### config.mk
export PLATFORM = asap7
export DESIGN_NAME = subckt_power_probe
export DESIGN_NICKNAME = d
export VERILOG_FILES = /design/src/rtl/subckt_power_probe.sv
export SDC_FILE = /design/constraint.sdc
export NUM_CORES = 1
export LEC_CHECK = 0
export ABC_AREA = 1
export BUFFER_PORTS_ARGS = -buffer_cell BUFx3_ASAP7_75t_R
export CAP_MARGIN = 40
export CORE_MARGIN = 1.5
export CORE_UTILIZATION = 63
export CORNER = BC
export DETAILED_ROUTE_END_ITERATION = 12
export PLACE_DENSITY = 0.94
export SETUP_SLACK_MARGIN = 15.0
export SKIP_LAST_GASP = 1
export SYNTH_ARGS = -nofsm -noshare
export SYNTH_HDL_FRONTEND = slang
export SYNTH_SLANG_ARGS = --single-unit
### constraint.sdc
# times in ps, capacitances in fF
create_clock -name clk -period 910 [get_ports clk]
set_input_delay 182 -clock clk [delete_from_list [all_inputs] [get_ports clk]]
set_output_delay 182 -clock clk [all_outputs]
set_load 3 [all_outputs]
### src/rtl/subckt_power_probe.sv
// subckt_power_probe
// Drives a 4-input combinational sub-circuit with an LFSR vector sequence,
// compacts its 1-bit response into a 16-bit MISR signature, and counts
// input and output toggles as a switching-activity proxy.
//
// state | meaning
// ------+--------------------------------------------------------------
// IDLE  | stim held at 0, results from the last run held, waiting start
// RUN   | one vector per cycle; resp of the driven vector sampled
// DONE  | one-cycle done pulse, busy low, then back to IDLE

module subckt_power_probe #(
  parameter int unsigned NUM_VEC   = 256,
  parameter logic [15:0] LFSR_SEED = 16'hACE1,
  parameter int unsigned CNT_W     = 20
) (
  input  logic             clk,
  input  logic             rst_n,
  input  logic             start,
  input  logic             abort,
  output logic [3:0]       stim,
  input  logic             resp,
  output logic             busy,
  output logic             done,
  output logic             aborted,
  output logic [15:0]      signature,
  output logic [CNT_W-1:0] in_toggles,
  output logic [CNT_W-1:0] out_toggles,
  output logic [15:0]      vec_count
);

  typedef enum logic [1:0] {
    IDLE = 2'd0,
    RUN  = 2'd1,
    DONE = 2'd2
  } state_e;

  localparam logic [15:0] LAST_VEC = 16'(NUM_VEC - 1);

  state_e           state_q;
  logic [15:0]      lfsr_q;
  logic [3:0]       stim_q;
  logic             busy_q;
  logic             done_q;
  logic             aborted_q;
  logic [15:0]      sig_q;
  logic [CNT_W-1:0] in_tog_q;
  logic [CNT_W-1:0] out_tog_q;
  logic [15:0]      vec_q;
  logic             prev_resp_q;

  logic [15:0]      lfsr_d;
  logic [15:0]      sig_d;
  logic [CNT_W-1:0] in_tog_d;
  logic [CNT_W-1:0] out_tog_d;
  logic [CNT_W-1:0] in_tog_seed;
  logic             last_vec;

  function automatic logic [2:0] pop4(input logic [3:0] v);
    return {2'b00, v[0]} + {2'b00, v[1]} + {2'b00, v[2]} + {2'b00, v[3]};
  endfunction

  // Counters stick at all-ones instead of wrapping; the extra top bit of
  // the sum is the overflow indicator.
  function automatic logic [CNT_W-1:0] sat_add(input logic [CNT_W-1:0] a,
                                               input logic [2:0]       b);
    logic [CNT_W:0] s;
    s = {1'b0, a} + (CNT_W+1)'(b);
    if (s[CNT_W]) return '1;
    return s[CNT_W-1:0];
  endfunction

  // Next-value datapath: LFSR step, MISR step and saturating toggle sums.
  always_comb begin
    lfsr_d      = {lfsr_q[14:0], lfsr_q[15] ^ lfsr_q[13] ^ lfsr_q[12] ^ lfsr_q[10]};
    sig_d       = {sig_q[14:0], 1'b0} ^ (sig_q[15] ? 16'h1021 : 16'h0000)
                  ^ {15'b0, resp};
    in_tog_d    = sat_add(in_tog_q, pop4(stim_q ^ lfsr_d[3:0]));
    out_tog_d   = sat_add(out_tog_q, {2'b00, resp ^ prev_resp_q});
    in_tog_seed = sat_add('0, pop4(LFSR_SEED[3:0]));
    last_vec    = (vec_q == LAST_VEC);
  end

  // Sequencer FSM with all outputs registered.
  always_ff @(posedge clk or negedge rst_n) begin
    if (!rst_n) begin
      state_q     <= IDLE;
      lfsr_q      <= '0;
      stim_q      <= '0;
      busy_q      <= 1'b0;
      done_q      <= 1'b0;
      aborted_q   <= 1'b0;
      sig_q       <= '0;
      in_tog_q    <= '0;
      out_tog_q   <= '0;
      vec_q       <= '0;
      prev_resp_q <= 1'b0;
    end else begin
      done_q <= 1'b0;
      case (state_q)
        IDLE: begin
          if (start) begin
            lfsr_q      <= LFSR_SEED;
            stim_q      <= LFSR_SEED[3:0];
            sig_q       <= '0;
            // Vector 0 already flips bits relative to the idle value 0.
            in_tog_q    <= in_tog_seed;
            out_tog_q   <= '0;
            vec_q       <= '0;
            prev_resp_q <= 1'b0;
            aborted_q   <= 1'b0;
            busy_q      <= 1'b1;
            state_q     <= RUN;
          end
        end
        RUN: begin
          if (abort) begin
            // Current resp is discarded; partial results stay visible.
            stim_q    <= '0;
            aborted_q <= 1'b1;
            busy_q    <= 1'b0;
            state_q   <= IDLE;
          end else begin
            sig_q       <= sig_d;
            out_tog_q   <= out_tog_d;
            prev_resp_q <= resp;
            vec_q       <= vec_q + 16'd1;
            if (last_vec) begin
              stim_q  <= '0;
              busy_q  <= 1'b0;
              done_q  <= 1'b1;
              state_q <= DONE;
            end else begin
              lfsr_q   <= lfsr_d;
              stim_q   <= lfsr_d[3:0];
              in_tog_q <= in_tog_d;
            end
          end
        end
        DONE: begin
          state_q <= IDLE;
        end
        default: begin
          state_q <= IDLE;
        end
      endcase
    end
  end

  assign stim        = stim_q;
  assign busy        = busy_q;
  assign done        = done_q;
  assign aborted     = aborted_q;
  assign signature   = sig_q;
  assign in_toggles  = in_tog_q;
  assign out_toggles = out_tog_q;
  assign vec_count   = vec_q;

endmodule

==> parameters.txt, run 1 <==
Parameter                              Value

Outcome
  Run status    complete, no violations

STA
  Slew @ Worst Pin    164 ps
  Worst Clk Skew    4.04 ps
  Final Max Tran Viols    0
  Final cycle utilization of the critical path    0.462
  Final Critical Period    ~420 ps
  Unrepaired setup endpoints after global routing    false
  Setup_tns    0 ps
  Final-report hold violation count    0
  Setup violators final    0
  Relative slew margins    0.487
  Peak clock frequency supported by timing    about 2400 MHz

Clock tree
  Deepest level of the CTS H-tree    3
  Clock Path Buffers    2
  Post-CTS Setup Bufs    0
  Sinks on the clock net    between 90 and 100
  Clock insertion delay at the later pin of the skew report    50 ps
  Clock tree from TritonCTS    done
  Count of cells resized by post-cts repair    0
  Library cell used as clock root buffer    BUFx4
  Num CTS Buffers    9
  Clock-pin slew on the worst setup and hold paths    23 ps
  Post-CTS Hold Fix Bufs    0

Worst setup path
  Worst path most repeated cell    NAND2x1
  FF-to-FF End    in_toggles[11]$_DFFE_PN0P_
  Ordered list of cells on the worst path    BUFx3 -> INVx1 -> AND3x1 -> NAND2x1 -> BUFx10 -> INVx2 -> NAND2x1 -> OAI21x1
  Reg2reg start    lfsr_q[10]$_DFFE_PN0P_
  Required time of the critical path    954 ps
  Critical path class    in -> reg
  Reg2reg setup slack    490 ps
  Critical-path cell with the highest stage delay    NAND2x1
  Endpoint class of the critical path    flop
  Category of the worst setup path launch point    primary input
  Signal arrival time at the worst endpoint    464 ps
  Largest incremental delay on the critical path    91 ps
  Crit path max fanout    31
  Cell count of the worst reg-to-reg path    14

Floorplan
  Placeable core region    125 µm²
  Starting density of the core    0.646
  Number of primary I/O pins    between 80 and 90
  Number of standard-cell rows in the floorplan    41
  Die X    approximately 14 µm
  Die area    205 µm²
  Vertical die dimension    14.3 µm

Place
  Quantity of I/O buffers inserted on ports    83
  Cell area after placement    94.1 µm²
  DP Cell Count    815
  Final GP Congestion    approximately 0.55
  HPWL reported at the end of detailed placement    roughly 1.2 mm

Logic synthesis
  Total standard cell area after synthesis    80.7 µm²
  Dominant register cell in the synthesized netlist    DFFASRHQNx1
  YS warnings    1
  #FFs+latches synth    98
  Seq/Total Area, Yosys    0.460
  Distinct cells, synth    42
  Post-synthesis async set-or-reset flop share    1.00
  Synthesized area divided by synthesized cell count    about 0.14 µm²
  Number of standard cells after synthesis    565

Routing
  DR DRC count    0
  Final antenna-violating net count    0
  Routed via count divided by cell count    6.92
  Vias    ~5,800
  Sum of M4 wire segment lengths after detailed routing    about 170 µm
  Total wire length after detailed routing    1.60 mm
  Number of violations reported at the end of detailed-routing iteration 0    130
  WL/cell    1.93 µm
  Wire length the detailed router placed on M2    551 µm
  Number of iterations in the first detailed-routing pass    2
  WL M3    between 800 and 900 µm

Layout
  Post-route standard cell area excluding fillers    96.2 µm²
  Final standard cell count with taps included and fillers excluded    around 830
  Count of inserted antenna diode cells    0
  Share of layout cells above drive strength 1    0.234
  Area overhead of the layout relative to synthesis    19.1%
  Number of fill cells in the layout    591
  Core utilization of the finished layout    0.770
  Most common cell after layout, fill and taps aside    INVx1
  Commonest cells after routing, fill and taps aside    INVx1, DFFASRHQNx1, TIEHIx1
  Number of nets in the layout    752

Global route
  Global-route wire length before repair    2.65 mm
  Vias in the first global route    between 5,000 and 6,000
  Global Route Usage Sum    0.0962
  Maximum number of pins on one net before global-route repair    just under 60
  Global route total overflow    0

Run
  Max_cap viols    0

Min path
  Number of cells traversed by the worst hold path    1
  Worst min-delay path startpoint    lfsr_q[14]$_DFFE_PN0P_
  Worst hold path type    reg -> reg
  Worst min-delay path endpoint    lfsr_q[15]$_DFFE_PN0P_

Power
  Largest voltage drop on the vdd net    4900 µV
  Leakage component of the power    around 50 nW
  Overall power of the completed layout    0.434 mW
  Pwr per Cell Area    approximately 4500 nW/µm²
-- per-stage QoR --
step           worst slack, ps  hold WS, ps
3_3_place_gp               406         39.9
5_1_grt                    480         36.7
4_1_cts                    494         37.3
3_5_place_dp               446         40.2
6_report                   490         36.6
2_1_floorplan              527         38.7
-- cell usage after synthesis (2+ instances only) --
| master | count | area, µm² |
|---|---|---|
| INVx1 | 104 | 4.55 |
| DFFASRHQNx1 | 98 | 37.1 |
| NAND2x1 | 61 | 5.34 |
| NOR2x1 | 39 | 3.41 |
| OAI21x1 | 36 | 4.20 |
| AO21x1 | 31 | 2.71 |
| AND3x1 | 21 | 1.84 |
| AOI21x1 | 21 | 2.45 |
| AO22x1 | 20 | 2.62 |
| OA21x2 | 15 | 1.53 |
| XOR2x2 | 14 | 2.25 |
| AND2x2 | 13 | 1.14 |
| OAI22x1 | 10 | 1.46 |
| AOI22x1 | 8 | 1.17 |
| BUFx2 | 8 | 0.583 |
| INVx2 | 8 | 0.467 |
| AND4x1 | 6 | 0.612 |
| BUFx3 | 6 | 0.525 |
| AND5x1 | 5 | 0.583 |
| NAND3x1 | 5 | 0.802 |
| AND4x2 | 4 | 0.467 |
| NOR2x2 | 4 | 0.583 |
| XNOR2x2 | 4 | 0.642 |
| FAx1 | 3 | 0.612 |
| NAND2x2 | 2 | 0.292 |
| OR2x2 | 2 | 0.175 |
| OR4x1 | 2 | 0.204 |
-- state kept, by name (all words and copies together) (netlist names), 2 cells and up --
register and count:
stim 4, vec_count 16, state_q 2, signature 16
in_toggles 20, lfsr_q 16, out_toggles 20
-- power by group --
group,switching [mW],internal [mW]
registers,0.0161,0.129
logic,0.101,0.0789
clock network,0.0547,0.0537
total,0.172,0.262
-- worst max-delay path by stage --
| stage | startpoint | end | slack [ps] | cells past startpoint |
|---|---|---|---|---|
| 2_1_floorplan | lfsr_q[10]$_DFFE_PN0P_ | in_toggles[11]$_DFFE_PN0P_ | 527 | 14 |
| 3_3_place_gp | start | state_q[0]$_DFFE_PN0P_ | 406 | 6 |
| 3_5_place_dp | abort | stim[2]$_DFFE_PN0P_ | 446 | 8 |
| 4_1_cts | lfsr_q[10]$_DFFE_PN0P_ | in_toggles[11]$_DFFE_PN0P_ | 494 | 14 |
| 5_1_grt | lfsr_q[10]$_DFFE_PN0P_ | in_toggles[11]$_DFFE_PN0P_ | 480 | 14 |
| 6_report | abort | stim[2]$_DFFE_PN0P_ | 490 | 8 |
-- final cells by class --
cell class	instances	area [µm²]	share of cell area
Sequential cell	98	37.1	0.386
Multi-Input combinational cell	337	36.9	0.384
Timing Repair Buffer	88	8.40	0.0873
Inverter	112	5.02	0.0522
Tie cell	98	4.29	0.0446
Tap cell	82	2.39	0.0249
Clock buffer	14	1.87	0.0194
Clock inverter	2	0.175	0.00182
-- cells by family after synthesis --
family | synth area share
AO/OA/AOI/OAI | 0.208
buffers and inverters | 0.0824
flip-flops | 0.460
adder cells (fa/ha/maj) | 0.00921
XOR/XNOR | 0.0358
other | 0.000542
AND/OR/NAND/NOR | 0.204
-- routing by layer --
metal / GRT usage / share of wire / vias up
M3: 0.206 / 0.52 / 422
M6: 0 / 0 / 0
M4: 0.0215 / 0.10 / 60
M1: - / - / 2085
M2: 0.214 / 0.34 / 3185
M5: 0.0268 / 0.026 / 0
M7: 0 / 0 / -
-- worst max-delay path, delay by kind of cell --
family	cells	cell delay (ps)
and+or+nand+nor	3	178
buffers and inverters	4	82
AOI/OAI and AO/OA	1	11
No activity file was read; power rests on OpenSTA's default activity.
==> inputs of run 2 (changes only) <==
--- a/config.mk
+++ b/config.mk
@@ -9,10 +9,10 @@
 export BUFFER_PORTS_ARGS = -buffer_cell BUFx3_ASAP7_75t_R
 export CAP_MARGIN = 40
 export CORE_MARGIN = 1.5
-export CORE_UTILIZATION = 63
+export CORE_UTILIZATION = 53
 export CORNER = BC
 export DETAILED_ROUTE_END_ITERATION = 12
-export PLACE_DENSITY = 0.94
+export PLACE_DENSITY = 0.86
 export SETUP_SLACK_MARGIN = 15.0
 export SKIP_LAST_GASP = 1
 export SYNTH_ARGS = -nofsm -noshare
==> constraint.sdc (replaced) <==
# times in ps, capacitances in fF
create_clock -name clk -period 385 [get_ports clk]
set_input_delay 77 -clock clk [delete_from_list [all_inputs] [get_ports clk]]
set_output_delay 77 -clock clk [all_outputs]
set_load 3 [all_outputs]
==> run 2 against run 1 <==
Against the previous run: first-iteration DRC count grew 18%; critical path depth up 6; total power rose by 130%; routed wire length is 1.6% lower; sequential share of layout area fell by 0.16 points; clock skew about the same; clock power up 120%; count of clock-buffer cells in the layout decreased by 1; die area up 15%; sequential cell count did not move; register-to-register slack got worse by 470 ps.
==> parameters.txt, run 2 (synthesized netlist as in run 1, its figures left out) <==
Parameter                              Value

Worst setup path
  Endpoint class of the critical path    flop
  FF-to-FF End    in_toggles[11]$_DFFE_PN0P_
  Reg2reg start    lfsr_q[10]$_DFFE_PN0P_
  Crit path max fanout    5 (-84%)
  Largest incremental delay on the critical path    47 ps (-43 ps)
  Reg2reg setup slack    23 ps (-467 ps)
  Critical-path cell with the highest stage delay    DFFASRHQNx1
  Critical path class    reg -> reg
  Cell count of the worst reg-to-reg path    14 (unchanged)
  Crit path launch    lfsr_q[10]$_DFFE_PN0P_
  Category of the worst setup path launch point    flop
  Endpoint of the worst setup timing path    in_toggles[11]$_DFFE_PN0P_
  Ordered list of cells on the worst path    XOR2x2 -> XOR2x2 -> XOR2x2 -> FAx1 -> FAx1 -> INVx1 -> FAx1 -> AND4x2 -> NAND2x1 -> INVx2 -> NAND2x2 -> AND2x2 -> OA21x2 -> OAI21x1
  Signal arrival time at the worst endpoint    398 ps (-66 ps)
  Required time of the critical path    421 ps (-532 ps)

STA
  Worst Clk Skew    4.00 ps (-0.0364 ps)
  Post-route worst setup slack    23.2 ps (-466 ps)
  Hold Slack    28.4 ps (-8.13 ps)
  Final Critical Period    approximately 360 ps
  Peak clock frequency supported by timing    2760 MHz
  Slew @ Worst Pin    119 ps (-45.1 ps)
  Final-report hold violation count    0 (unchanged)
  Unrepaired setup endpoints after global routing    true
  Relative slew margins    0.628 (+0.141)
  Setup violators final    0 (unchanged)
  Setup_tns    0 ps (unchanged)
  Final Max Tran Viols    0 (unchanged)
  Final cycle utilization of the critical path    0.940

Layout
  Count of inserted antenna diode cells    0 (unchanged)
  Share of layout cells above drive strength 1    0.249 (+0.0154)
  Number of nets in the layout    762 (+1.3%)
  Area overhead of the layout relative to synthesis    19.6%
  Most common cell after layout, fill and taps aside    INVx1
  Core utilization of the finished layout    0.646 (-0.124)
  Commonest cells after routing, fill and taps aside    INVx1, DFFASRHQNx1, TIEHIx1

Routing
  Number of iterations in the first detailed-routing pass    4 (+2)
  Routed via count divided by cell count    6.71 (-3.1%)
  Sum of M4 wire segment lengths after detailed routing    172 µm (+2.4%)
  Number of violations reported at the end of detailed-routing iteration 0    153 (+18%)
  Final antenna-violating net count    0 (unchanged)
  Vias    5,695 (-0.99%)
  Wire length the detailed router placed on M2    545 µm (-1.1%)
  WL M3    816 µm (-2.7%)
  Total wire length after detailed routing    1.58 mm (-1.6%)
  DR DRC count    0 (unchanged)
  WL/cell    1.86 µm (-3.7%)

Outcome
  Run status    complete, no violations

Place
  HPWL reported at the end of detailed placement    1.18 mm (-2.9%)
  Final GP Congestion    0.544 (-0.69%)
  Worst setup slack before clock tree synthesis    9.90 ps (-436 ps)
  Quantity of I/O buffers inserted on ports    83 (unchanged)

Floorplan
  Starting density of the core    0.540 (-0.106)
  Number of primary I/O pins    84 (unchanged)
  Die area    235 µm² (+15%)
  Vertical die dimension    15.3 µm (+7.1%)
  Die X    15.3 µm (+7.1%)
  Placeable core region    150 µm² (+20%)
  Number of standard-cell rows in the floorplan    45 (+9.8%)

Min path
  Worst hold path type    in -> async

Global route
  Maximum number of pins on one net before global-route repair    81 (+40%)
  Global Route Usage Sum    0.0833 (-0.0129)
  Vias in the first global route    5,230 (-3.6%)
  Global route total overflow    0 (unchanged)
  Global-route wire length before repair    2.55 mm (-4.0%)

Power
  Overall power of the completed layout    1.02 mW (+130%)
  Pwr per Cell Area    10,600 nW/µm² (+130%)
  Leakage component of the power    49.2 nW (about the same)
  Largest voltage drop on the vdd net    4950 µV (+0.96%)

Clock tree
  Clock tree from TritonCTS    done
  Clock-pin slew on the worst setup and hold paths    22 ps (about the same)
  Library cell used as clock root buffer    BUFx4
  Deepest level of the CTS H-tree    3 (unchanged)
  Clock Path Buffers    2 (unchanged)
  Clock insertion delay at the later pin of the skew report    50 ps (about the same)
  Sinks on the clock net    98 (unchanged)
  Num CTS Buffers    9 (unchanged)

Run
  Max_cap viols    0 (unchanged)
## run 2: where the power goes
part           total (mW)  leakage [nW]  switching (mW)  internal, mW
Clock               0.240          1.50           0.129         0.110
Combinational       0.440          37.4           0.241         0.199
Sequential          0.341          10.2          0.0348         0.306
Total                1.02          49.2           0.405         0.615
## run 2: per-layer routing
layer | GRT usage | vias to the layer above | part of all wire
M7 | 0 | - | 0
M6 | 0 | 0 | 0
M5 | 0.0227 | 0 | 0.027
M4 | 0.0275 | 60 | 0.11
M3 | 0.173 | 402 | 0.52
M2 | 0.182 | 3129 | 0.35
M1 | - | 2104 | -
## run 2: critical path, delay by kind of cell, from the launching register on
kind,cells,cell delay [ps]
compound gates,2,25
xor+xnor,3,81
simple gates,4,73
fa+ha+maj,3,93
buf+inv,2,26
flops,1,47
## run 2: how the worst min path moves through the flow
stage	depth (start not counted)	from	slack, ps	to
final	1	rst_n	28	signature[8]$_DFFE_PN0P_
after floorplan	1	lfsr_q[4]$_DFFE_PN0P_	39	lfsr_q[4]$_DFFE_PN0P_
after CTS	1	rst_n	28	signature[9]$_DFFE_PN0P_
after detailed placement	1	lfsr_q[4]$_DFFE_PN0P_	40	lfsr_q[4]$_DFFE_PN0P_
after global routing	1	rst_n	24	signature[3]$_DFFE_PN0P_
after global placement	1	lfsr_q[9]$_DFFE_PN0P_	40	lfsr_q[9]$_DFFE_PN0P_
## run 2: per-stage QoR
| stage | std cells | instance area [µm²] |
|---|---|---|
| 2_1_floorplan | 662 | 85.1 |
| 3_3_place_gp | 828 | 94.2 |
| 3_5_place_dp | 828 | 94.2 |
| 4_1_cts | 849 | 96.5 |
| 5_1_grt | 849 | 96.6 |
| 6_report | 849 | 96.6 |
## run 2: area by class of cell
| type | instances | area, µm² |
|---|---|---|
| sequential | 98 | 37.1 |
| tie | 98 | 4.29 |
| multi-input combinational | 337 | 37.0 |
| fill | 744 | 53.0 |
| clock buffer | 13 | 1.63 |
| tap | 90 | 2.62 |
| timing repair buffer | 98 | 8.63 |
| clock inverter | 3 | 0.233 |
| inverter | 112 | 5.04 |
## run 2: timing repair
item	in CTS	in global routing
setup buffers	5	0
resized for setup	0	1
setup endpoints to repair	1	11
hold buffers	0	0
pin swaps	7	3
==> inputs of run 3 (changes only) <==
--- a/config.mk
+++ b/config.mk
@@ -12,7 +12,7 @@
 export CORE_UTILIZATION = 53
 export CORNER = BC
 export DETAILED_ROUTE_END_ITERATION = 12
-export PLACE_DENSITY = 0.86
+export PLACE_DENSITY = 0.9
 export SETUP_SLACK_MARGIN = 15.0
 export SKIP_LAST_GASP = 1
 export SYNTH_ARGS = -nofsm -noshare
==> constraint.sdc (replaced) <==
# times in ps, capacitances in fF
create_clock -name clk -period 290 [get_ports clk]
set_input_delay 58 -clock clk [delete_from_list [all_inputs] [get_ports clk]]
set_output_delay 58 -clock clk [all_outputs]
set_load 3 [all_outputs]
==> run 3 against run 2 <==
Against the previous run: the run now ends with setup timing unresolved; count of clock-buffer cells in the layout fell by 3; core utilization rose by 1.5 points; sequential share of layout area fell by 0.89 points; critical path depth did not move; critical endpoint unchanged.
==> parameters.txt, run 3 (synthesized netlist as in run 1, its figures left out) <==
Parameter                              Value

Outcome
  Run status    finished with violations
  Violated checks    setup timing

STA
  Worst Clk Skew    3.96 ps (-0.0423 ps)
  Final-report hold violation count    0 (unchanged)
  Final Critical Period    357 ps (-5.00 ps)
  Final Max Tran Viols    0 (unchanged)
  Peak clock frequency supported by timing    2800 MHz (+1.4%)
  Final cycle utilization of the critical path    1.23 (+0.291)
  Slew @ Worst Pin    98.9 ps (-20.2 ps)
  Setup violators final    20 (+20)
  Unrepaired setup endpoints after global routing    true
  Post-route worst setup slack    -66.8 ps (-90.0 ps)
  Relative slew margins    0.691 (+0.0631)

Power
  Largest voltage drop on the vdd net    6650 µV (+34%)
  Leakage component of the power    52.3 nW (+6.3%)
  Overall power of the completed layout    1.37 mW (+34%)
  Pwr per Cell Area    13,900 nW/µm² (+31%)

Place
  DP Cell Count    848 (+2.4%)
  Final GP Congestion    0.552 (+1.3%)
  Quantity of I/O buffers inserted on ports    83 (unchanged)
  Worst setup slack before clock tree synthesis    -62.4 ps (-72.3 ps)
  HPWL reported at the end of detailed placement    1.25 mm (+5.8%)

Layout
  Share of layout cells above drive strength 1    0.273 (+0.0238)
  Final standard cell count with taps included and fillers excluded    867 (+2.1%)
  Area overhead of the layout relative to synthesis    22.4%
  Core utilization of the finished layout    0.661 (+0.0152)
  Commonest cells after routing, fill and taps aside    BUFx3, INVx1, DFFASRHQNx1, TIEHIx1, NAND2x1
  Count of inserted antenna diode cells    0 (unchanged)
  Most common cell after layout, fill and taps aside    BUFx3
  Number of nets in the layout    780 (+2.4%)

Routing
  DR DRC count    0 (unchanged)
  Total wire length after detailed routing    1.68 mm (+6.5%)
  Final antenna-violating net count    0 (unchanged)
  Number of iterations in the first detailed-routing pass    2 (-2)
  WL/cell    1.94 µm (+4.3%)
  Number of violations reported at the end of detailed-routing iteration 0    131 (-14%)
  Routed via count divided by cell count    6.78 (+1.0%)
  Vias    5,876 (+3.2%)

Worst setup path
  Endpoint class of the critical path    flop
  Bufs and invs on worst path    2 (unchanged)
  Cell family with most CP delay    adder cells
  Crit path max fanout    3 (-2)
  Critical path class    reg -> reg
  Critical-path cell with the highest stage delay    DFFASRHQNx1
  Signal arrival time at the worst endpoint    393 ps (-5 ps)
  Ordered list of cells on the worst path    XOR2x2 -> XOR2x2 -> XOR2x2 -> FAx1 -> FAx1 -> INVx1 -> FAx1 -> AND4x2 -> NAND2x1 -> INVx2 -> NAND2x2 -> AND2x2 -> OA21x2 -> OAI21x1
  Largest incremental delay on the critical path    48 ps (about the same)
  Category of the worst setup path launch point    flop
  Required time of the critical path    327 ps (-95 ps)

Clock tree
  Clock tree from TritonCTS    done
  Num CTS Buffers    9 (unchanged)
  Clock-pin slew on the worst setup and hold paths    23 ps (about the same)
  Sinks on the clock net    98 (unchanged)
  Clock insertion delay at the later pin of the skew report    51 ps (about the same)
  Clock Path Buffers    2 (unchanged)
  Deepest level of the CTS H-tree    3 (unchanged)
  Library cell used as clock root buffer    BUFx4

Floorplan
  Die X    15.3 µm (unchanged)
  Number of standard-cell rows in the floorplan    45 (unchanged)
  Number of primary I/O pins    84 (unchanged)
  Vertical die dimension    15.3 µm (unchanged)
  Starting density of the core    0.540 (unchanged)
  Die area    235 µm² (unchanged)
  Placeable core region    150 µm² (unchanged)

Min path
  Worst hold path type    in -> async

Global route
  Global Route Usage Sum    0.0898 (+0.00648)
  Maximum number of pins on one net before global-route repair    39 (-52%)
  Global-route wire length before repair    2.71 mm (+6.6%)
  Global route total overflow    0 (unchanged)
  Vias in the first global route    5,586 (+6.8%)

Run
  Max_cap viols    0 (unchanged)
run 3: cell type report:
class	instances	area, µm²
clock inverter	6	0.496
tap	90	2.62
tie	98	4.29
sequential	98	37.1
inverter	112	5.10
clock buffer	10	1.09
fill	694	50.8
timing repair inverter	1	0.0729
multi-input combinational	337	37.4
timing repair buffer	115	10.6
run 3: metrics by stage:
stage / area [µm²] / hold WS, ps / TNS (ps)
detailed placement: 96.7 / 40.1 / -948
floorplan: 85.4 / 38.7 / -875
finish: 98.8 / 14.3 / -1134
global placement: 96.7 / 39.8 / -865
global route: 98.8 / 15.5 / -1403
CTS: 98.8 / 16.9 / -1102
run 3: final timing paths:
kind,start,to,slack (ps),cells after the start
max,lfsr_q[10]$_DFFE_PN0P_,in_toggles[11]$_DFFE_PN0P_,-67,14
min,rst_n,signature[8]$_DFFE_PN0P_,14,1
max reg2reg,lfsr_q[10]$_DFFE_PN0P_,in_toggles[11]$_DFFE_PN0P_,-67,14
min reg2reg,lfsr_q[14]$_DFFE_PN0P_,lfsr_q[15]$_DFFE_PN0P_,40,1
max in group asynchronous,rst_n,out_toggles[4]$_DFFE_PN0P_,205,2
min in group clk,resp,prev_resp_q$_DFFE_PN0P_,22,2
run 3: power by group:
part           internal, mW  leakage, nW  switching (mW)
clock network         0.103         1.20           0.183
logic                 0.289         40.8           0.344
registers             0.406         10.2          0.0453
run 3: layer usage:
layer / wire, µm / global-route usage / share of wire
M4: 162 / 0.0253 / 0.096
M6: 0 / 0 / 0
M7: 0 / 0 / 0
M2: 555 / 0.187 / 0.33
M3: 918 / 0.199 / 0.55
M5: 43 / 0.0236 / 0.026
run 3: what timing repair did:
action / in CTS / in global routing
setup endpoints to repair: 20 / 20
gates resized for setup: 6 / 0
pin swaps: 7 / 2
setup buffers: 1 / 1
cloned: 1 / 0
hold buffers: 0 / 0
run 3: worst reg2reg max path, stage by stage (launching register included):
cell and delay (ps):
DFFASRHQNx1 48, XOR2x2 27, XOR2x2 25, XOR2x2 27, FAx1 46, FAx1 28, INVx1 15, FAx1 23
AND4x2 33, NAND2x1 11, INVx2 10, NAND2x2 8, AND2x2 16, OA21x2 17, OAI21x1 9
